The PDK used here is IHP SG13G2 with a modified .lib file: the timing, capacitance and power values were changed, while the .lef, .gds and wire RC files are unchanged. All results below are for the modified .lib, and differ from what the original PDK gives.

$ cat src/rtl/merge_bitonic_pipe_pkg.sv
// Shared definitions for the bitonic merge pipeline: size helpers and the pad key.
package merge_pkg;

    // Widest key supported by the pad constant; keys take the low WIDTH bits.
    localparam int PAD_MAX_W = 64;
    localparam logic [PAD_MAX_W-1:0] PAD = '1;

    // Ceiling log2 for elaboration-time sizing.
    function automatic int clog2(input int v);
        int r;
        r = 0;
        for (int i = 0; i < 31; i++) begin
            if ((1 << i) < v) r = i + 1;
        end
        return r;
    endfunction

    // Active merge size K = 2^(mode+2), clamped to the instance maximum n.
    function automatic int active_size(input int mode, input int n);
        int k;
        if (mode >= 29) return n;
        k = 1 << (mode + 2);
        return (k > n) ? n : k;
    endfunction

endpackage

$ cat src/rtl/merge_bitonic_pipe_if.sv
// Valid/ready bundle between a producer of half-vector pairs and the merge pipeline.
interface merge_bitonic_pipe_if #(
    parameter int WIDTH = 8,
    parameter int N     = 16,
    parameter int MW    = 2
);
    logic                     in_valid;
    logic                     in_ready;
    logic [MW-1:0]            mode;
    logic [(N/2)*WIDTH-1:0]   ina;
    logic [(N/2)*WIDTH-1:0]   inb;
    logic                     out_valid;
    logic                     out_ready;
    logic [N*WIDTH-1:0]       c;
    logic [MW-1:0]            out_mode;

    // Producer/consumer side: drives inputs and output back-pressure.
    modport master (
        output in_valid, mode, ina, inb, out_ready,
        input  in_ready, out_valid, c, out_mode
    );

    // Merge pipeline side.
    modport slave (
        input  in_valid, mode, ina, inb, out_ready,
        output in_ready, out_valid, c, out_mode
    );
endinterface

$ cat src/rtl/merge_bitonic_pipe_cmp_swap.sv
// Compare/exchange element: orders one key pair, equal keys pass straight through.
module cmp_swap #(
    parameter int WIDTH = 8
) (
    input  logic [WIDTH-1:0] a,
    input  logic [WIDTH-1:0] b,
    output logic [WIDTH-1:0] lo,
    output logic [WIDTH-1:0] hi
);
    logic swap;

    // Swap only on strict unsigned greater-than so ties keep their lanes.
    always_comb begin
        swap = (a > b);
        lo   = swap ? b : a;
        hi   = swap ? a : b;
    end
endmodule

$ cat src/rtl/merge_bitonic_pipe.sv
// Pipelined bitonic merge: two sorted halves in, one ascending vector out,
// one half-cleaner level per register stage, run-time selectable merge size.
module merge_bitonic_pipe
    import merge_pkg::*;
#(
    parameter int WIDTH = 8,
    parameter int N     = 16,
    parameter int MW    = 2
) (
    input  logic                  clk,
    input  logic                  rst,
    merge_bitonic_pipe_if.slave   bus
);
    localparam int LOG_N = clog2(N);
    localparam int HALF  = N / 2;
    localparam logic [WIDTH-1:0] PAD_KEY = PAD[WIDTH-1:0];

    // Lanes at or above the active size carry no result and read as zero.
    function automatic logic [WIDTH-1:0] mask_key(input logic [WIDTH-1:0] key,
                                                  input int lane, input int k);
        return (lane < k) ? key : '0;
    endfunction

    logic                en;
    int                  k_in;
    int                  k_out;
    logic [WIDTH-1:0]    data_p0 [N];
    logic [WIDTH-1:0]    stg_in  [LOG_N][N];
    logic [WIDTH-1:0]    nxt_p   [LOG_N][N];
    logic [WIDTH-1:0]    data_p  [LOG_N][N];
    logic                vld_p   [LOG_N];
    logic [MW-1:0]       mode_p  [LOG_N];

    // Whole pipe advances together; it only stalls when a finished result is waiting.
    assign en            = bus.out_ready | ~bus.out_valid;
    assign bus.in_ready  = en;
    assign bus.out_valid = vld_p[LOG_N-1];
    assign bus.out_mode  = mode_p[LOG_N-1];

    // Pad inactive lanes and fold B in reversed so the input is bitonic for every mode.
    always_comb begin
        k_in = active_size(int'(bus.mode), N);
        for (int i = 0; i < HALF; i++) begin
            data_p0[i]       = (i < k_in / 2) ? bus.ina[i*WIDTH +: WIDTH] : PAD_KEY;
            data_p0[N-1-i]   = (i < k_in / 2) ? bus.inb[i*WIDTH +: WIDTH] : PAD_KEY;
        end
    end

    // Half-cleaner network: stage s compares lanes d = N >> (s+1) apart inside blocks of 2d.
    for (genvar s = 0; s < LOG_N; s++) begin : g_stage
        localparam int D = N >> (s + 1);

        for (genvar l = 0; l < N; l++) begin : g_lane
            if (s == 0) begin : g_first
                assign stg_in[s][l] = data_p0[l];
            end else begin : g_next
                assign stg_in[s][l] = data_p[s-1][l];
            end
        end

        for (genvar j = 0; j < HALF; j++) begin : g_cs
            localparam int LO = (j / D) * 2 * D + (j % D);
            cmp_swap #(.WIDTH(WIDTH)) u_cs (
                .a  (stg_in[s][LO]),
                .b  (stg_in[s][LO+D]),
                .lo (nxt_p[s][LO]),
                .hi (nxt_p[s][LO+D])
            );
        end
    end

    // Stage registers: data, valid and mode shift together under the shared enable.
    always_ff @(posedge clk) begin
        if (rst) begin
            for (int s = 0; s < LOG_N; s++) begin
                vld_p[s]  <= 1'b0;
                mode_p[s] <= '0;
                for (int l = 0; l < N; l++) data_p[s][l] <= '0;
            end
        end else if (en) begin
            vld_p[0]  <= bus.in_valid;
            mode_p[0] <= bus.mode;
            for (int s = 1; s < LOG_N; s++) begin
                vld_p[s]  <= vld_p[s-1];
                mode_p[s] <= mode_p[s-1];
            end
            for (int s = 0; s < LOG_N; s++) begin
                for (int l = 0; l < N; l++) data_p[s][l] <= nxt_p[s][l];
            end
        end
    end

    // Output: pads sorted to the top lanes are dropped by zeroing everything at or above K.
    always_comb begin
        k_out = active_size(int'(mode_p[LOG_N-1]), N);
        bus.c = '0;
        for (int l = 0; l < N; l++) begin
            bus.c[l*WIDTH +: WIDTH] = mask_key(data_p[LOG_N-1][l], l, k_out);
        end
    end

endmodule

$ cat src/flat_wrapper.sv
// flat-port wrapper written by rule: the top's interface ports become plain ports
module merge_bitonic_pipe_flat import merge_pkg::*;
#(
    parameter int WIDTH = 8,
    parameter int N     = 16,
    parameter int MW    = 2
)
  (clk, rst, bus_in_valid, bus_mode, bus_ina, bus_inb, bus_out_ready, bus_in_ready, bus_out_valid, bus_c, bus_out_mode);
  merge_bitonic_pipe_if #(.WIDTH(WIDTH), .N(N), .MW(MW)) bus_i ();
  input  logic clk;
  input  logic rst;
  input wire logic [$bits(bus_i.in_valid)-1:0] bus_in_valid;
  input wire logic [$bits(bus_i.mode)-1:0] bus_mode;
  input wire logic [$bits(bus_i.ina)-1:0] bus_ina;
  input wire logic [$bits(bus_i.inb)-1:0] bus_inb;
  input wire logic [$bits(bus_i.out_ready)-1:0] bus_out_ready;
  output wire logic [$bits(bus_i.in_ready)-1:0] bus_in_ready;
  output wire logic [$bits(bus_i.out_valid)-1:0] bus_out_valid;
  output wire logic [$bits(bus_i.c)-1:0] bus_c;
  output wire logic [$bits(bus_i.out_mode)-1:0] bus_out_mode;
  assign bus_i.in_valid = bus_in_valid;
  assign bus_i.mode = bus_mode;
  assign bus_i.ina = bus_ina;
  assign bus_i.inb = bus_inb;
  assign bus_i.out_ready = bus_out_ready;
  assign bus_in_ready = bus_i.in_ready;
  assign bus_out_valid = bus_i.out_valid;
  assign bus_c = bus_i.c;
  assign bus_out_mode = bus_i.out_mode;
  merge_bitonic_pipe #(.WIDTH(WIDTH), .N(N), .MW(MW)) u_core (.clk(clk), .rst(rst), .bus(bus_i));
endmodule
$ cat config.mk
export PLATFORM = ihp-sg13g2
export DESIGN_NAME = merge_bitonic_pipe_flat
export DESIGN_NICKNAME = d
export VERILOG_FILES = /design/src/rtl/merge_bitonic_pipe_pkg.sv /design/src/rtl/merge_bitonic_pipe_if.sv /design/src/rtl/merge_bitonic_pipe_cmp_swap.sv /design/src/rtl/merge_bitonic_pipe.sv /design/src/flat_wrapper.sv
export SDC_FILE = /design/constraint.sdc
export NUM_CORES = 1
export LEC_CHECK = 0
export BUFFER_PORTS_ARGS = -buffer_cell sg13g2_buf_4
export CAP_MARGIN = 25
export CORE_MARGIN = 22
export CORE_UTILIZATION = 30
export DETAILED_ROUTE_END_ITERATION = 6
export LIB_FILES = /design/modified/sg13g2_stdcell_typ_1p20V_25C.lib
export PLACE_DENSITY = 0.48
export SYNTH_ARGS = -nofsm -noshare
export SYNTH_HDL_FRONTEND = slang
export SYNTH_SLANG_ARGS = --single-unit
$ cat constraint.sdc
create_clock -name clk -period 2.15 [get_ports clk]
set_input_delay 0.43 -clock clk [delete_from_list [all_inputs] [get_ports clk]]
set_output_delay 0.43 -clock clk [all_outputs]
set_load 0.01 [all_outputs]
$ cat ihp-sg13g2_excerpts/config.mk
# Some lines of ihp-sg13g2/config.mk
# The design's config.mk overrides what is set with ?=.
export DONT_USE_CELLS += \
sg13g2_lgcp_1 \
sg13g2_sighold \
sg13g2_slgcp_1 \
sg13g2_dfrbp_2
export CORE_MARGIN ?= 17.5
export PLACE_DENSITY ?= 0.65
export MIN_ROUTING_LAYER    ?= Metal2
export MAX_ROUTING_LAYER    ?= Metal5
$ cat ihp-sg13g2_excerpts/tech.lef
# Some lines of ihp-sg13g2/lef/sg13g2_tech.lef
LAYER Metal1
  TYPE ROUTING ;
  DIRECTION HORIZONTAL ;
  PITCH 0.42 ;
  WIDTH 0.16 ;
END Metal1
LAYER Metal2
  TYPE ROUTING ;
  DIRECTION VERTICAL ;
  PITCH 0.48 ;
  WIDTH 0.20 ;
END Metal2
LAYER Metal3
  TYPE ROUTING ;
  DIRECTION HORIZONTAL ;
  PITCH 0.42 ;
  WIDTH 0.20 ;
END Metal3
LAYER Metal4
  TYPE ROUTING ;
  DIRECTION VERTICAL ;
  PITCH 0.48 ;
  WIDTH 0.20 ;
END Metal4
LAYER Metal5
  TYPE ROUTING ;
  DIRECTION HORIZONTAL ;
  PITCH 0.42 ;
  WIDTH 0.20 ;
END Metal5
# Some lines of ihp-sg13g2/lef/sg13g2_stdcell.lef
SITE CoreSite
  CLASS CORE ;
  SIZE 0.48 BY 3.78 ;
END CoreSite
$ cat ihp-sg13g2_excerpts/setRC.tcl
# Some lines of ihp-sg13g2/setRC.tcl
# kohm/um and pF/um, for estimates until the routed wires are extracted.
set_layer_rc -layer Metal2 -resistance 2.53519E-03 -capacitance 1.69121E-04
set_layer_rc -layer Metal3 -resistance 1.54329E-03 -capacitance 1.82832E-04
set_layer_rc -layer Metal4 -resistance 6.31424E-04 -capacitance 1.66454E-04
set_layer_rc -layer Metal5 -resistance 6.84051E-04 -capacitance 8.57431E-05
set_wire_rc -signal -resistance 2.07259E-03 -capacitance 1.73072E-04
set_wire_rc -clock -resistance 2.48603E-03 -capacitance 1.44812E-04
$ cat ihp-sg13g2_excerpts/modified/cells.lib
/* modified .lib: these are not the original PDK's values */
/* An excerpt, not the whole library; the values are the modified ones that the flow read. It holds,
   for a selection of cell families, the type with the most total area after synthesis (run 1). It
   also covers part of the worst setup path after layout (run 1). Some of that path's arcs have
   their delay table, with only the index points near the path's slews and loads. Where several
   tables fit an arc's edges, the slowest sets its delay; tables that set no delay on this path are
   left out. The other tables are samples, cut to their first index points. Everything else is left
   out. */
/* /design/modified/sg13g2_stdcell_typ_1p20V_25C.lib (modified) */
library (sg13g2_stdcell_typ_1p20V_25C) {
  delay_model : table_lookup;
  capacitive_load_unit (1,pf);
  leakage_power_unit : "1pW";
  time_unit : "1ns";
  voltage_unit : "1V";
  input_threshold_pct_fall : 50;
  input_threshold_pct_rise : 50;
  nom_voltage : 1.2;
  output_threshold_pct_fall : 50;
  output_threshold_pct_rise : 50;
  slew_lower_threshold_pct_fall : 20;
  slew_lower_threshold_pct_rise : 20;
  slew_upper_threshold_pct_fall : 80;
  slew_upper_threshold_pct_rise : 80;
  power_lut_template (POWER_7x7ds1) {
    variable_1 : input_transition_time;
    variable_2 : total_output_net_capacitance;
  }
  lu_table_template (TIMING_DELAY_7x7ds1) {
    variable_1 : input_net_transition;
    variable_2 : total_output_net_capacitance;
  }
  power_lut_template (passive_POWER_7x1ds1) {
    variable_1 : input_transition_time;
  }
  cell (sg13g2_a21oi_1) {
    area : 9.072;
    cell_leakage_power : 81.2787;
    pin (Y) {
      direction : "output";
      function : "!((A1*A2)+B1)";
    }
    pin (A1) {
      direction : "input";
      capacitance : 0.00265225;
    }
    pin (A2) {
      direction : "input";
      capacitance : 0.00268355;
    }
    pin (B1) {
      direction : "input";
      capacitance : 0.0025329;
    }
  }
  cell (sg13g2_a221oi_1) {
    area : 14.5152;
    pin (Y) {
      direction : "output";
      function : "!((A1*A2)+(B1*B2)+C1)";
      timing () {
        related_pin : "A2";
        timing_sense : negative_unate;
        timing_type : combinational;
        when : "(A1 * B1 * !B2 * !C1)";
        cell_rise (TIMING_DELAY_7x7ds1) {
          index_1 ("0.0966, 0.174");
          index_2 ("0.001, 0.0234, 0.039");
          values ( \
            "0.156332, 0.367293, 0.511602", \
            "0.177922, 0.391883, 0.536422" \
          );
        }
      }
      timing () {
        related_pin : "C1";
        timing_sense : negative_unate;
        timing_type : combinational;
        when : "(!A1 * !A2 * B1 * !B2)";
        cell_fall (TIMING_DELAY_7x7ds1) {
          index_1 ("0.0186, 0.0966, 0.174");
          index_2 ("0.001, 0.0234");
          values ( \
            "0.0264244, 0.0804921", \
            "0.0527585, 0.129404", \
            "0.0669828, 0.166264" \
          );
        }
      }
    }
    pin (A1) {
      direction : "input";
      capacitance : 0.00261056;
    }
    pin (A2) {
      direction : "input";
      capacitance : 0.00264217;
    }
    pin (B1) {
      direction : "input";
      capacitance : 0.00257359;
    }
    pin (B2) {
      direction : "input";
      capacitance : 0.00265812;
    }
    pin (C1) {
      direction : "input";
      capacitance : 0.00251319;
    }
  }
  cell (sg13g2_and2_1) {
    area : 9.072;
    cell_leakage_power : 71.5572;
    pin (X) {
      direction : "output";
      function : "(A*B)";
    }
    pin (A) {
      direction : "input";
      capacitance : 0.00246628;
    }
    pin (B) {
      direction : "input";
      capacitance : 0.00246004;
    }
  }
  cell (sg13g2_and4_1) {
    area : 14.5152;
    pin (X) {
      direction : "output";
      function : "(A*B*C*D)";
      timing () {
        related_pin : "D";
        timing_sense : positive_unate;
        timing_type : combinational;
        cell_rise (TIMING_DELAY_7x7ds1) {
          index_1 ("0.0186, 0.0966");
          index_2 ("0.001, 0.0234, 0.039");
          values ( \
            "0.149446, 0.238091, 0.286805", \
            "0.179352, 0.268407, 0.316985" \
          );
        }
      }
    }
    pin (A) {
      direction : "input";
      capacitance : 0.00229868;
    }
    pin (B) {
      direction : "input";
      capacitance : 0.00242092;
    }
    pin (C) {
      direction : "input";
      capacitance : 0.00241645;
    }
    pin (D) {
      direction : "input";
      capacitance : 0.00242418;
    }
  }
  cell (sg13g2_buf_1) {
    area : 7.2576;
    cell_leakage_power : 49.6426;
    pin (X) {
      direction : "output";
      function : "A";
    }
    pin (A) {
      direction : "input";
      capacitance : 0.0028066;
    }
  }
  cell (sg13g2_buf_2) {
    area : 9.072;
    pin (X) {
      direction : "output";
      function : "A";
      timing () {
        related_pin : "A";
        timing_sense : positive_unate;
        timing_type : combinational;
        cell_rise (TIMING_DELAY_7x7ds1) {
          index_1 ("0.0186, 0.0966, 0.174, 0.3294");
          index_2 ("0.001, 0.0468, 0.078");
          values ( \
            "0.0414905, 0.0933895, 0.125776", \
            "0.0691962, 0.121895, 0.154246", \
            "0.0871224, 0.140917, 0.173318", \
            "0.113066, 0.169991, 0.201863" \
          );
        }
      }
    }
    pin (A) {
      direction : "input";
      capacitance : 0.00324788;
    }
  }
  cell (sg13g2_dfrbpq_1) {
    area : 48.9888;
    cell_leakage_power : 357.361;
    pin (Q) {
      direction : "output";
      function : "IQ";
      timing () {
        related_pin : "CLK";
        timing_sense : non_unate;
        timing_type : rising_edge;
        cell_rise (TIMING_DELAY_7x7ds1) {
          index_1 ("0.0186, 0.0966");
          index_2 ("0.039, 0.0648");
          values ( \
            "0.275467, 0.350212", \
            "0.315259, 0.389632" \
          );
        }
      }
    }
    pin (CLK) {
      direction : "input";
      capacitance : 0.00304665;
      internal_power () {
        rise_power (passive_POWER_7x1ds1) {
          index_1 ("0.0186, 0.0966");
          values ( \
            "0.0135876, 0.0131124" \
          );
        }
      }
    }
    pin (D) {
      direction : "input";
      capacitance : 0.00156158;
    }
    pin (RESET_B) {
      direction : "input";
      capacitance : 0.00559533;
    }
    ff (IQ,IQN) {
      clear : "RESET_B'";
      clocked_on : "CLK";
      next_state : "D";
    }
  }
  cell (sg13g2_inv_1) {
    area : 5.4432;
    cell_leakage_power : 29.6115;
    pin (Y) {
      direction : "output";
      function : "!(A)";
      timing () {
        related_pin : "A";
        timing_sense : negative_unate;
        timing_type : combinational;
        cell_rise (TIMING_DELAY_7x7ds1) {
          index_1 ("0.0186, 0.0966, 0.174");
          index_2 ("0.001, 0.0234");
          values ( \
            "0.0234438, 0.0967825", \
            "0.0454101, 0.145212", \
            "0.0563836, 0.183574" \
          );
        }
      }
    }
    pin (A) {
      direction : "input";
      capacitance : 0.00283878;
    }
  }
  cell (sg13g2_mux2_1) {
    area : 18.144;
    cell_leakage_power : 204.461;
    pin (X) {
      direction : "output";
      function : "(!S*A0)+(S*A1)";
      timing () {
        related_pin : "A0";
        timing_sense : positive_unate;
        timing_type : combinational;
        cell_rise (TIMING_DELAY_7x7ds1) {
          index_1 ("0.0186, 0.0966, 0.174");
          index_2 ("0.001, 0.0234, 0.039");
          values ( \
            "0.0925374, 0.175255, 0.227248", \
            "0.134134, 0.217242, 0.269348", \
            "0.162441, 0.246594, 0.298868" \
          );
        }
      }
      internal_power () {
        related_pin : "S";
        rise_power (POWER_7x7ds1) {
          index_1 ("0.0186, 0.0966, 0.174");
          index_2 ("0.001, 0.0234, 0.039");
          values ( \
            "0.0178812, 0.018631, 0.0186852", \
            "0.0177013, 0.0184131, 0.0185281", \
            "0.0176398, 0.0182121, 0.0183335" \
          );
        }
      }
    }
    pin (A0) {
      direction : "input";
      capacitance : 0.00350349;
    }
    pin (A1) {
      direction : "input";
      capacitance : 0.00363461;
    }
    pin (S) {
      direction : "input";
      capacitance : 0.00636339;
    }
  }
  cell (sg13g2_nand2_1) {
    area : 7.2576;
    cell_leakage_power : 38.9979;
    pin (Y) {
      direction : "output";
      function : "!(A*B)";
      timing () {
        related_pin : "A";
        timing_sense : negative_unate;
        timing_type : combinational;
        cell_rise (TIMING_DELAY_7x7ds1) {
          index_1 ("0.0186, 0.0966");
          index_2 ("0.001, 0.0234");
          values ( \
            "0.0168113, 0.0642766", \
            "0.0323421, 0.0958396" \
          );
        }
      }
    }
    pin (A) {
      direction : "input";
      capacitance : 0.00236646;
    }
    pin (B) {
      direction : "input";
      capacitance : 0.00244206;
    }
  }
  cell (sg13g2_nor2_1) {
    area : 7.2576;
    cell_leakage_power : 53.071;
    pin (Y) {
      direction : "output";
      function : "!(A+B)";
    }
    pin (A) {
      direction : "input";
      capacitance : 0.00340556;
    }
    pin (B) {
      direction : "input";
      capacitance : 0.00326935;
    }
  }
  cell (sg13g2_nor2b_1) {
    area : 9.072;
    pin (Y) {
      direction : "output";
      function : "!(A+!B_N)";
      timing () {
        related_pin : "A";
        timing_sense : negative_unate;
        timing_type : combinational;
        cell_fall (TIMING_DELAY_7x7ds1) {
          index_1 ("0.0186, 0.0966");
          index_2 ("0.001, 0.0234, 0.039");
          values ( \
            "0.0135562, 0.0457017, 0.0670908", \
            "0.0267091, 0.0742686, 0.0975155" \
          );
        }
      }
    }
    pin (A) {
      direction : "input";
      capacitance : 0.0032743;
    }
    pin (B_N) {
      direction : "input";
      capacitance : 0.00253784;
    }
  }
  cell (sg13g2_o21ai_1) {
    area : 9.072;
    cell_leakage_power : 58.2544;
    pin (Y) {
      direction : "output";
      function : "!((A1+A2)*B1)";
      timing () {
        related_pin : "A1";
        timing_sense : negative_unate;
        timing_type : combinational;
        cell_rise (TIMING_DELAY_7x7ds1) {
          index_1 ("0.0186, 0.0966");
          index_2 ("0.001, 0.0234");
          values ( \
            "0.0528048, 0.176665", \
            "0.0753252, 0.202265" \
          );
        }
      }
      internal_power () {
        related_pin : "B1";
        rise_power (POWER_7x7ds1) {
          index_1 ("0.0186, 0.0966");
          index_2 ("0.001, 0.0234, 0.039");
          values ( \
            "0.00260647, 0.00339688, 0.00338515", \
            "0.00237043, 0.00303362, 0.0030936" \
          );
        }
      }
    }
    pin (A1) {
      direction : "input";
      capacitance : 0.00380985;
    }
    pin (A2) {
      direction : "input";
      capacitance : 0.00377488;
    }
    pin (B1) {
      direction : "input";
      capacitance : 0.00362688;
    }
  }
  cell (sg13g2_or3_1) {
    area : 12.7008;
    cell_leakage_power : 99.9769;
    pin (X) {
      direction : "output";
      function : "(A+B+C)";
      timing () {
        related_pin : "A";
        timing_sense : positive_unate;
        timing_type : combinational;
        cell_rise (TIMING_DELAY_7x7ds1) {
          index_1 ("0.0186, 0.0966, 0.174");
          index_2 ("0.001, 0.0234");
          values ( \
            "0.0723032, 0.148061", \
            "0.118095, 0.194294", \
            "0.149228, 0.22665" \
          );
        }
      }
    }
    pin (A) {
      direction : "input";
      capacitance : 0.00238669;
    }
    pin (B) {
      direction : "input";
      capacitance : 0.00232542;
    }
    pin (C) {
      direction : "input";
      capacitance : 0.00221083;
    }
  }
  cell (sg13g2_tiehi) {
    area : 7.2576;
    cell_leakage_power : 51.0982;
    pin (L_HI) {
      direction : "output";
      function : "1";
    }
  }
  cell (sg13g2_xnor2_1) {
    area : 14.5152;
    pin (Y) {
      direction : "output";
      function : "!(A^B)";
      timing () {
        related_pin : "B";
        timing_sense : positive_unate;
        timing_type : combinational;
        when : "A";
        cell_rise (TIMING_DELAY_7x7ds1) {
          index_1 ("0.174, 0.3294");
          index_2 ("0.001, 0.0234, 0.039");
          values ( \
            "0.0876089, 0.137451, 0.168708", \
            "0.10932, 0.16096, 0.192066" \
          );
        }
      }
    }
    pin (A) {
      direction : "input";
      capacitance : 0.0059591;
    }
    pin (B) {
      direction : "input";
      capacitance : 0.00539361;
    }
  }
  cell (sg13g2_xor2_1) {
    area : 14.5152;
    cell_leakage_power : 83.1677;
    pin (X) {
      direction : "output";
      function : "(A^B)";
    }
    pin (A) {
      direction : "input";
      capacitance : 0.00608999;
    }
    pin (B) {
      direction : "input";
      capacitance : 0.00544375;
    }
  }
}
(results with the modified .lib)
## Use of the excerpt's cells after synthesis (run 1)

Cells by type:

| cell | count | total area (µm²) |
|---|---|---|
| dfrbpq_1 | 524 | 25670.1 |
| mux2_1 | 306 | 5552.1 |
| o21ai_1 | 498 | 4517.9 |
| nor2_1 | 480 | 3483.6 |
| a21oi_1 | 370 | 3356.6 |
| buf_1 | 345 | 2503.9 |
| nand2_1 | 224 | 1625.7 |
| a221oi_1 | 97 | 1408.0 |
| nor2b_1 | 142 | 1288.2 |
| inv_1 | 230 | 1251.9 |
| and2_1 | 96 | 870.9 |
| xor2_1 | 40 | 580.6 |
| buf_2 | 59 | 535.2 |
| xnor2_1 | 33 | 479.0 |
| or3_1 | 8 | 101.6 |
| and4_1 | 5 | 72.6 |
| tiehi | 1 | 7.3 |
| other types (21) | 693 | 7367.7 |
| total | 4151 | 60673.0 |

## Cell delays on the worst setup path of the routed design (run 1)

Extracted parasitics: loads include the wires, and delays are computed at the effective capacitance, not at the whole load.

| launch | value |
|---|---|
| kind | register to register |
| launch clock arrival | 0.2625 ns |

Arcs:

| cell | arc | transitions | input wire delay (ns) | input transition (ns) | load capacitance (pF) | arc delay (ns) | output arrival (ns) |
|---|---|---|---|---|---|---|---|
| dfrbpq_1 | CLK -> Q | rise -> rise | 0.0000 | 0.0186 | 0.0428 | 0.2857 | 0.5483 |
| xnor2_1 | B -> Y | rise -> rise | 0.0011 | 0.1854 | 0.0036 | 0.0950 | 0.6444 |
| and4_1 | D -> X | rise -> rise | 0.0000 | 0.0621 | 0.0038 | 0.1773 | 0.8217 |
| and4_1 | D -> X | rise -> rise | 0.0000 | 0.0461 | 0.0131 | 0.2080 | 1.0298 |
| a221oi_1 | C1 -> Y | rise -> fall | 0.0001 | 0.0826 | 0.0045 | 0.0593 | 1.0892 |
| a221oi_1 | A2 -> Y | fall -> rise | 0.0000 | 0.0976 | 0.0123 | 0.2634 | 1.3527 |
| buf_2 | A -> X | rise -> rise | 0.0001 | 0.2272 | 0.0403 | 0.1429 | 1.4957 |
| buf_2 | A -> X | rise -> rise | 0.0004 | 0.0699 | 0.0364 | 0.1001 | 1.5961 |
| nor2b_1 | A -> Y | rise -> fall | 0.0002 | 0.0620 | 0.0028 | 0.0241 | 1.6205 |
| a21oi_1 | B1 -> Y | fall -> rise | 0.0000 | 0.0162 | 0.0214 | 0.1728 | 1.7932 |
| a21oi_1 | A2 -> Y | rise -> fall | 0.0006 | 0.2074 | 0.0028 | 0.1123 | 1.9061 |

| at the end point | value |
|---|---|
| data arrival time | 1.9061 ns |
| required time | 2.2801 ns |
| setup slack | 0.3740 ns |

(results with the modified .lib)
==> results.yml, run 1 <==
routing:
  via_per_inst: 5.869
  routed_wl_um: 154900
  vias: 29250
  dr.pass1.iters: 4
  drt_iter0_markers: 1414
  metal3_length_um: 79850
  route.metal4.wl_um: 2439
  wl_per_cell_um: 31.08
  drtAntennaViolNets: 0
  drc: 0
  wl_metal2_um: 72590
grt:
  gr-usage-metal4_pct: 0.01361
  grt_overflow: 0
  metal3_usage_pct: 15.26
  grt_max_degree: 17
  grt_util_all_layers_pct: 8.115
  grtUsagemetal2_pct: 17.30
  grt_pass1_vias: 30650
  antenna_found_initial: 0
  grt.busiest_layer: "Metal2"
  grt_pass1_wl_um: 227200
final_layout:
  nFillCells: 13090
  drive_gt1_share_pct: 8.347
  nNetsFinal: 5105
  n_antenna_cell: 0
  final_cell_mix: "dfrbpq_1, tiehi, o21ai_1"
  synthToLayoutAreaGrowth_pct: 18.71
critical_path:
  cp_max_fo: 8
  critical_path_class: "reg2reg"
  cp.arrival_ns: 1.91
  required_ns: 2.28
  worstSetupStartpointType: "flop"
  endpoint_kind: "flop"
clock_tree:
  postCtsHoldBufs: 0
  postCtsResizedCells: 0
  cts_setup_buffers: 0
  clk_path_buf_depth: 3
  cts_tree: "done"
  cts.root.buffer_cell: "buf_16"
  cts.clk_slew.worst_paths_ns: 0.02
  numClockSinks: 524
  cts_max_level: 4
  cts_made_buffers: 83
  clkLatencyLatePin_ns: 0.27
sta:
  period_needed_ns: 1.776
  max-slew-margin-rel_pct: 77.83
  fin_crit_sh_pct: 82.61
  finalSetupTns_ns: 0
  rsz0062_at_grt: "no"
  fanout_violations: 1
  fmax_ghz: 0.5631
  hold_viol: 0
  finalWorstSetupSlack_ns: 0.3740
  setup_viol: 0
  finClkSkew_ns: 0.006118
  timing.hold.ws_ns: 0.2770
  tightest_slew_ns: 0.5558
  report.final.slew_viol_count: 0
die:
  nWellTaps: 0
  start_util_pct: 30.28
  rows: 118
  fp.dieW_um: 493.7
  core_area_um2: 200400
  dieArea_um2: 243800
  die_y_um: 493.7
  ios: 266
power:
  leakage_nw: 7094
  netSwitchingPower_mw: 7.849
  powerDensity_nw_per_um2: 524.3
  swShare_pct: 20.78
  ir_worst_vdd_uv: 34410
  comb_power_share_pct: 21.2
  seqPwrFrac_pct: 50.9
  power.internal_mw: 29.91
  clkPwrFrac_pct: 27.9
hold_path:
  hold_class: "reg2reg"
yosys:
  syn_area_um2: 60680
  yosysSeqAreaShare_pct: 42.31
  ys_warn_count: 1
  ys_ff_latch: 524
  syn_avg_cell_area_um2: 14.62
  syn-instance-count: 4151
  yosysUniqueCellTypes: 38
place:
  pre_cts_ws_ns: 0.09117
  place.gp.congestion: 0.5351
  portBuffers: 265
  dp_hpwl_um: 127600
outcome:
  violations: "fanout limit"
  status: "finished, violations left"
run:
  cap_violations: 0
==> metrics by stage <==
step	cells	utilization, %	area [um^2]	total power, mW
6_report	4984	35.94	72030	37.77
5_1_grt	4984	35.94	72030	39.12
4_1_cts	4984	35.94	72030	37.96
3_5_place_dp	4886	33.74	67620	27.35
3_3_place_gp	4886	33.74	67620	27.32
2_1_floorplan	4674	-	64470	25.65
==> metal layers <==
metal / vias to the layer above / share of wire [%]
Metal5: - / 0.0032
Metal4: 2 / 1.6
Metal3: 340 / 52
Metal2: 13270 / 47
Metal1: 15640 / -
==> kinds of logic (layout without fill, tap and decap cells) <==
family / count (synthesis) / in the layout / synth area share, %
other: 1 / 524 / 0.01196
AO/OA/AOI/OAI: 1138 / 1138 / 18.74
flip-flops: 524 / 524 / 42.31
XOR/XNOR: 73 / 73 / 1.746
multiplexers: 306 / 306 / 9.151
AND/OR/NAND/NOR: 1441 / 1441 / 19.98
buffers and inverters: 668 / 978 / 8.059
==> final cells by class <==
type,count,area [um^2],area share [%]
Clock buffer,97,4400,6.109
Clock inverter,1,10.89,0.01511
Inverter,234,1285,1.783
Multi-Input combinational cell,2958,30110,41.80
Sequential cell,524,25670,35.64
Tie cell,524,3803,5.280
Timing Repair Buffer,646,6751,9.373
==> synth_stat cells (all sizes together) <==
cell,n,area (um^2)
dfrbpq,524,25670
o21ai,498,4518
nor2,486,3549
buf,434,3605
a21oi,374,3415
mux2,306,5552
inv,234,1285
nand2,224,1626
nand2b,182,1667
nor2b,144,1314
nor3,107,970.7
a21o,106,1346
nand3,99,898.1
a221oi,97,1408
and2,96,870.9
a22oi,63,683.5
xor2,40,580.6
xnor2,33,479.0
nor4,28,337.5
nand4,25,272.2
nand3b,21,266.7
or2,8,72.58
or3,8,101.6
and3,6,76.20
and4,5,72.58
or4,2,29.03
tiehi,1,7.258
==> registers in the layout, summed over array words and instances, names as in the netlist <==
register       flops
u_core.data_p    512
u_core.mode_p      8
u_core.vld_p       4
==> final timing paths <==
kind                                           start                   end  slack [ns]  cells past startpoint
worst max-delay path            u_core.data_p[1][47]  u_core.data_p[2][58]        0.37                     10
worst min-delay path            u_core.data_p[3][34]  u_core.data_p[3][34]        0.28                      2
worst max register to register  u_core.data_p[1][47]  u_core.data_p[2][58]        0.37                     10
worst min register to register  u_core.data_p[3][34]  u_core.data_p[3][34]        0.28                      2
==> critical path: stages (launching register included) <==
cell and delay, ns:
dfrbpq_1 0.29, xnor2_1 0.10, and4_1 0.18, and4_1 0.21, a221oi_1 0.06, a221oi_1 0.26, buf_2 0.14, buf_2 0.10
nor2b_1 0.02, a21oi_1 0.17, a21oi_1 0.11
==> power by group through the flow <==
stage                     logic [mW]  clock network [mW]  registers (mW)
after floorplan                 6.95                   0            18.7
after global placement          8.00                   0            19.3
after detailed placement        8.02                   0            19.3
after CTS                       8.05                10.7            19.2
after global routing            8.69                11.1            19.4
final                           8.02                10.5            19.2
Power figures use the tool's default switching activity.
==> run 2, diff against run 1 <==
clock period = 1.8 ns   (was 2.15 ns; I/O delays follow)
(results with the modified .lib)
==> run 2 against run 1 <==
  * The run still ends with fanout limit unresolved
  * First-iteration DRC count is 18% lower
  * Cell count is 1.3% higher
  * Clock power is 20% higher
  * Core utilization is 0.34 points higher
==> results.yml, run 2 (synthesis results as in run 1) <==
power:
  leakage_nw: 7062
  fin_total_pwr_mw: 45.29
  powerDensity_nw_per_um2: 622.9
  ir_worst_vdd_uv: 11370
routing:
  drc: 0
  dr.pass1.iters: 4
  routed_wl_um: 156500
  route.metal4.wl_um: 2878
  via_per_inst: 5.866
  drtAntennaViolNets: 0
  wl_metal2_um: 72720
  wl_per_cell_um: 31.00
  drt_iter0_markers: 1157
  metal3_length_um: 80900
  vias: 29620
grt:
  grtUsagemetal2_pct: 17.23
  grt_max_degree: 17
  grt.busiest_layer: "Metal2"
  gr-usage-metal4_pct: 0.1565
  grt_pass1_vias: 31290
  antenna_found_initial: 0
  grt_pass1_wl_um: 229800
  grt_overflow: 0
  grt_util_all_layers_pct: 8.194
  metal3_usage_pct: 15.48
final_layout:
  final_cell_mix: "dfrbpq_1, tiehi, o21ai_1"
  drive_gt1_share_pct: 8.754
  n_antenna_cell: 0
  synthToLayoutAreaGrowth_pct: 19.82
  top_regs: "u_core.data_p x512, u_core.mode_p x8, u_core.vld_p x4"
  largest-register: "u_core.data_p"
  multi_input_area_um2: 30110
  nNetsFinal: 5170
  largest_reg_flops: 512
  seq_area_um2: 25670
  nFillCells: 13000
sta:
  period_needed_ns: 1.649
  rsz0062_at_grt: "no"
  tightest_slew_ns: 0.3414
  fmax_ghz: 0.6065
  finalSetupTns_ns: 0
  setup_viol: 0
  report.final.slew_viol_count: 0
  hold_viol: 0
  finClkSkew_ns: 0.007123
  finalWorstSetupSlack_ns: 0.1511
  max-slew-margin-rel_pct: 86.39
  fanout_violations: 1
  fin_crit_sh_pct: 91.61
critical_path:
  cp_max_fo: 8
  crit_slowest_cell: "mux2_1"
  crit_chain: "xnor2_1, and4_1, and4_1, a221oi_1, a221oi_1, buf_4, buf_8, mux2_1, nor2_1, nor2_2"
  critical_path_class: "reg2reg"
  required_ns: 1.95
  cp.arrival_ns: 1.80
  worstSetupStartpoint: "u_core.data_p[1][63]"
  r2r_start: "u_core.data_p[1][63]"
  critPathMaxStageDelay_ns: 0.26
  regToRegSetupSlack_ns: 0.15
  worstSetupStartpointType: "flop"
  endpoint_kind: "flop"
run:
  cap_violations: 0
clock_tree:
  cts.root.buffer_cell: "buf_16"
  cts_setup_buffers: 0
  postCtsResizedCells: 0
  clk_path_buf_depth: 3
  cts_tree: "done"
  clkLatencyLatePin_ns: 0.27
  numClockSinks: 524
  cts_made_buffers: 83
  postCtsHoldBufs: 0
  cts_max_level: 4
  cts.clk_slew.worst_paths_ns: 0.02
outcome:
  violations: "fanout limit"
  status: "finished, violations left"
place:
  dp_hpwl_um: 129500
  pre_cts_ws_ns: 0.01398
  place.gp.congestion: 0.5373
  portBuffers: 265
die:
  ios: 266
  start_util_pct: 30.28
  dieArea_um2: 243800
  rows: 118
  die_y_um: 493.7
  nWellTaps: 0
  fp.dieW_um: 493.7
  core_area_um2: 200400
hold_path:
  min-delay-start: "bus_in_valid"
  hold_class: "in2reg"
run 2: changes by cell type in the layout (fill, tap and decap cells not counted):
| cell | delta |
|---|---|
| buf_1 | +39 |
| buf_16 | +1 |
| buf_2 | +12 |
| buf_4 | +8 |
| buf_8 | +5 |
run 2: critical path, delay by kind of cell, from the launching register on:
kind	cells	cell delay, ns
buffers and inverters	2	0.20
xor gates and xnor gates	1	0.08
DFF	1	0.19
AOI/OAI and AO/OA	2	0.29
muxes	1	0.26
and+or+nand+nor	4	0.51
run 2: final timing paths:
kind | to | cells after the start
worst min register to register | u_core.data_p[3][35] | 2
worst min-delay path | u_core.vld_p[0][0] | 3
worst max register to register | u_core.data_p[2][61] | 10
worst max-delay path | u_core.data_p[2][61] | 10
run 2: metal layers:
| layer | vias to the layer above | share of wire, % |
|---|---|---|
| Metal4 | 0 | 1.8 |
| Metal1 | 15820 | - |
| Metal5 | - | 0 |
| Metal3 | 373 | 52 |
| Metal2 | 13430 | 46 |
run 2: metrics by stage:
step	instance area [um^2]	util, %	instances	hold WS, ns
2_1_floorplan	64470	-	4674	0.2507
5_1_grt	72700	36.28	5049	0.1817
4_1_cts	72700	36.28	5049	0.1534
6_report	72700	36.28	5049	0.2520
3_3_place_gp	68290	34.08	4951	0.2739
3_5_place_dp	68290	34.08	4951	0.2790
run 2: power by group:
part | internal (mW) | total [mW] | switching, mW
combinational | 5.81 | 9.77 | 3.97
sequential | 21.8 | 22.9 | 1.11
clock | 8.24 | 12.6 | 4.37
total | 35.8 | 45.3 | 9.45
run 2: layout make-up:
cell class	count	area share, %
clock buffer	97	6.052
clock inverter	1	0.01497
inverter	234	1.767
multi-input combinational	2958	41.41
sequential	524	35.31
tie	524	5.231
timing repair buffer	711	10.21
==> run 3, diff against run 2 <==
BUFFER_PORTS_ARGS = -buffer_cell sg13g2_buf_1   (was -buffer_cell sg13g2_buf_4)
(results with the modified .lib)
==> run 3 against run 2 <==
  * The run still ends with fanout limit unresolved
  * Global-route usage hardly changed
  * Routed wire length is 0.41% lower
  * Sequential share of layout area is 0.81 points higher
  * Worst hold slack better by 0.015 ns
  * Cell count is 0.36% higher
  * Clock skew is 0.0047 ns higher
  * Count of clock-buffer cells in the layout stayed put
  * Register-to-register slack better by 0.02 ns
  * Setup slack better by 0.022 ns
  * First-iteration DRC count is 12% higher
  * Combinational power is 0.8% lower
  * Largest cell class unchanged
==> results.yml, run 3 (synthesis results as in run 1) <==
place:
  placedInstanceArea_um2: 66650
  place.gp.congestion: 0.5338
  portBuffers: 265
  dp_hpwl_um: 129500
final_layout:
  nNetsFinal: 5188
  nFillCells: 13180
  final_cell_mix: "buf_1, dfrbpq_1, tiehi"
  top_regs: "u_core.data_p x512, u_core.mode_p x8, u_core.vld_p x4"
  largest_reg_flops: 512
  final_common_cell: "buf_1"
  drive_gt1_share_pct: 3.730
  largest-register: "u_core.data_p"
  synthToLayoutAreaGrowth_pct: 17.12
  n_antenna_cell: 0
  final_util_pct: 35.46
  final_area_um2: 71060
hold_path:
  hold_class: "in2reg"
  min-delay-start: "bus_in_valid"
  hold_depth: 3
clock_tree:
  clk_path_buf_depth: 3
  cts_max_level: 4
  numClockSinks: 524
  postCtsResizedCells: 0
  cts.clk_slew.worst_paths_ns: 0.02
  cts_setup_buffers: 0
  cts_made_buffers: 83
  clkLatencyLatePin_ns: 0.27
  postCtsHoldBufs: 0
  cts.root.buffer_cell: "buf_16"
  cts_tree: "done"
grt:
  grtUsagemetal2_pct: 17.42
  grt.busiest_layer: "Metal2"
  grt_pass1_vias: 31000
  gr-usage-metal4_pct: 0.01191
  grt_overflow: 0
  antenna_found_initial: 0
  grt_util_all_layers_pct: 8.155
  grt_pass1_wl_um: 228400
  metal3_usage_pct: 15.31
  grt_max_degree: 17
critical_path:
  worstSetupStartpoint: "u_core.vld_p[0][3]"
  cp.arrival_ns: 1.69
  rr_endpoint: "u_core.data_p[1][0]"
  required_ns: 1.86
  critical_path_class: "reg2reg"
  r2r_start: "u_core.vld_p[0][3]"
  reg2reg_depth: 8
  endpoint_kind: "flop"
  cp_max_fo: 8
  regToRegSetupSlack_ns: 0.17
  worstSetupStartpointType: "flop"
  crit_end: "u_core.data_p[1][0]"
sta:
  max-slew-margin-rel_pct: 84.53
  rsz0062_at_grt: "no"
  finalSetupTns_ns: 0
  setup_viol: 0
  tightest_slew_ns: 0.3878
  report.final.slew_viol_count: 0
  finClkSkew_ns: 0.01185
  hold_viol: 0
  timing.hold.ws_ns: 0.2673
  fanout_violations: 1
  fin_crit_sh_pct: 90.38
  period_needed_ns: 1.627
  fmax_ghz: 0.6147
die:
  die_y_um: 493.7
  nWellTaps: 0
  core_area_um2: 200400
  ios: 266
  start_util_pct: 30.28
  rows: 118
  fp.dieW_um: 493.7
  dieArea_um2: 243800
routing:
  routed_wl_um: 155900
  wl_per_cell_um: 30.76
  drc: 0
  dr.pass1.iters: 5
  via_per_inst: 5.838
  drtAntennaViolNets: 0
  drt_iter0_markers: 1293
  vias: 29580
outcome:
  violations: "fanout limit"
  status: "finished, violations left"
run:
  cap_violations: 0
power:
  leakage_nw: 7127
  ir_worst_vdd_uv: 13070
  powerDensity_nw_per_um2: 636.1
## run 3: cell types whose count changed in the layout (fill, tap and decap cells not counted), sizes merged
| cell | before | now |
|---|---|---|
| buf | 808 | 826 |
## run 3: stage by stage
step           instances  power [mW]  setup slack, ns
2_1_floorplan       4674       30.64           0.2413
4_1_cts             5067       45.45          0.07855
6_report            5067       45.20           0.1732
5_1_grt             5067       46.85          0.03192
3_3_place_gp        4966       32.68          0.02869
3_5_place_dp        4969       32.73         0.009289
## run 3: layer usage
metal | part of all wire, % | wire length, um
Metal5 | 0.015 | 24
Metal4 | 1.8 | 2770
Metal3 | 52 | 80290
Metal2 | 47 | 72770
## run 3: worst min-delay path by stage
stage                                       to  slack (ns)
final                       u_core.vld_p[0][0]        0.27
after global routing        u_core.vld_p[0][0]        0.21
after CTS                   u_core.vld_p[0][0]        0.19
after detailed placement  u_core.data_p[3][34]        0.27
after global placement    u_core.data_p[3][34]        0.27
after floorplan           u_core.data_p[3][38]        0.25
## run 3: final cells by class
type,instances,area (um^2),share of cell area [%]
Timing Repair Buffer,729,5781,8.135
Clock buffer,97,4400,6.192
Inverter,234,1285,1.808
Sequential cell,524,25670,36.12
Multi-Input combinational cell,2958,30110,42.38
Tie cell,524,3803,5.352
Clock inverter,1,10.89,0.01532
## run 3: critical path: stages, from the launching register on
cell and delay (ns):
dfrbpq_1 0.20, nor2b_1 0.16, buf_1 0.09, buf_2 0.06, buf_1 0.21, buf_2 0.17, buf_2 0.14, a21oi_1 0.10
a221oi_1 0.28
## run 3: power breakdown
part / internal, mW / switching [mW] / total [mW]
logic: 5.70 / 3.99 / 9.69
registers: 21.8 / 1.11 / 22.9
clock network: 8.24 / 4.38 / 12.6
total: 35.7 / 9.48 / 45.2
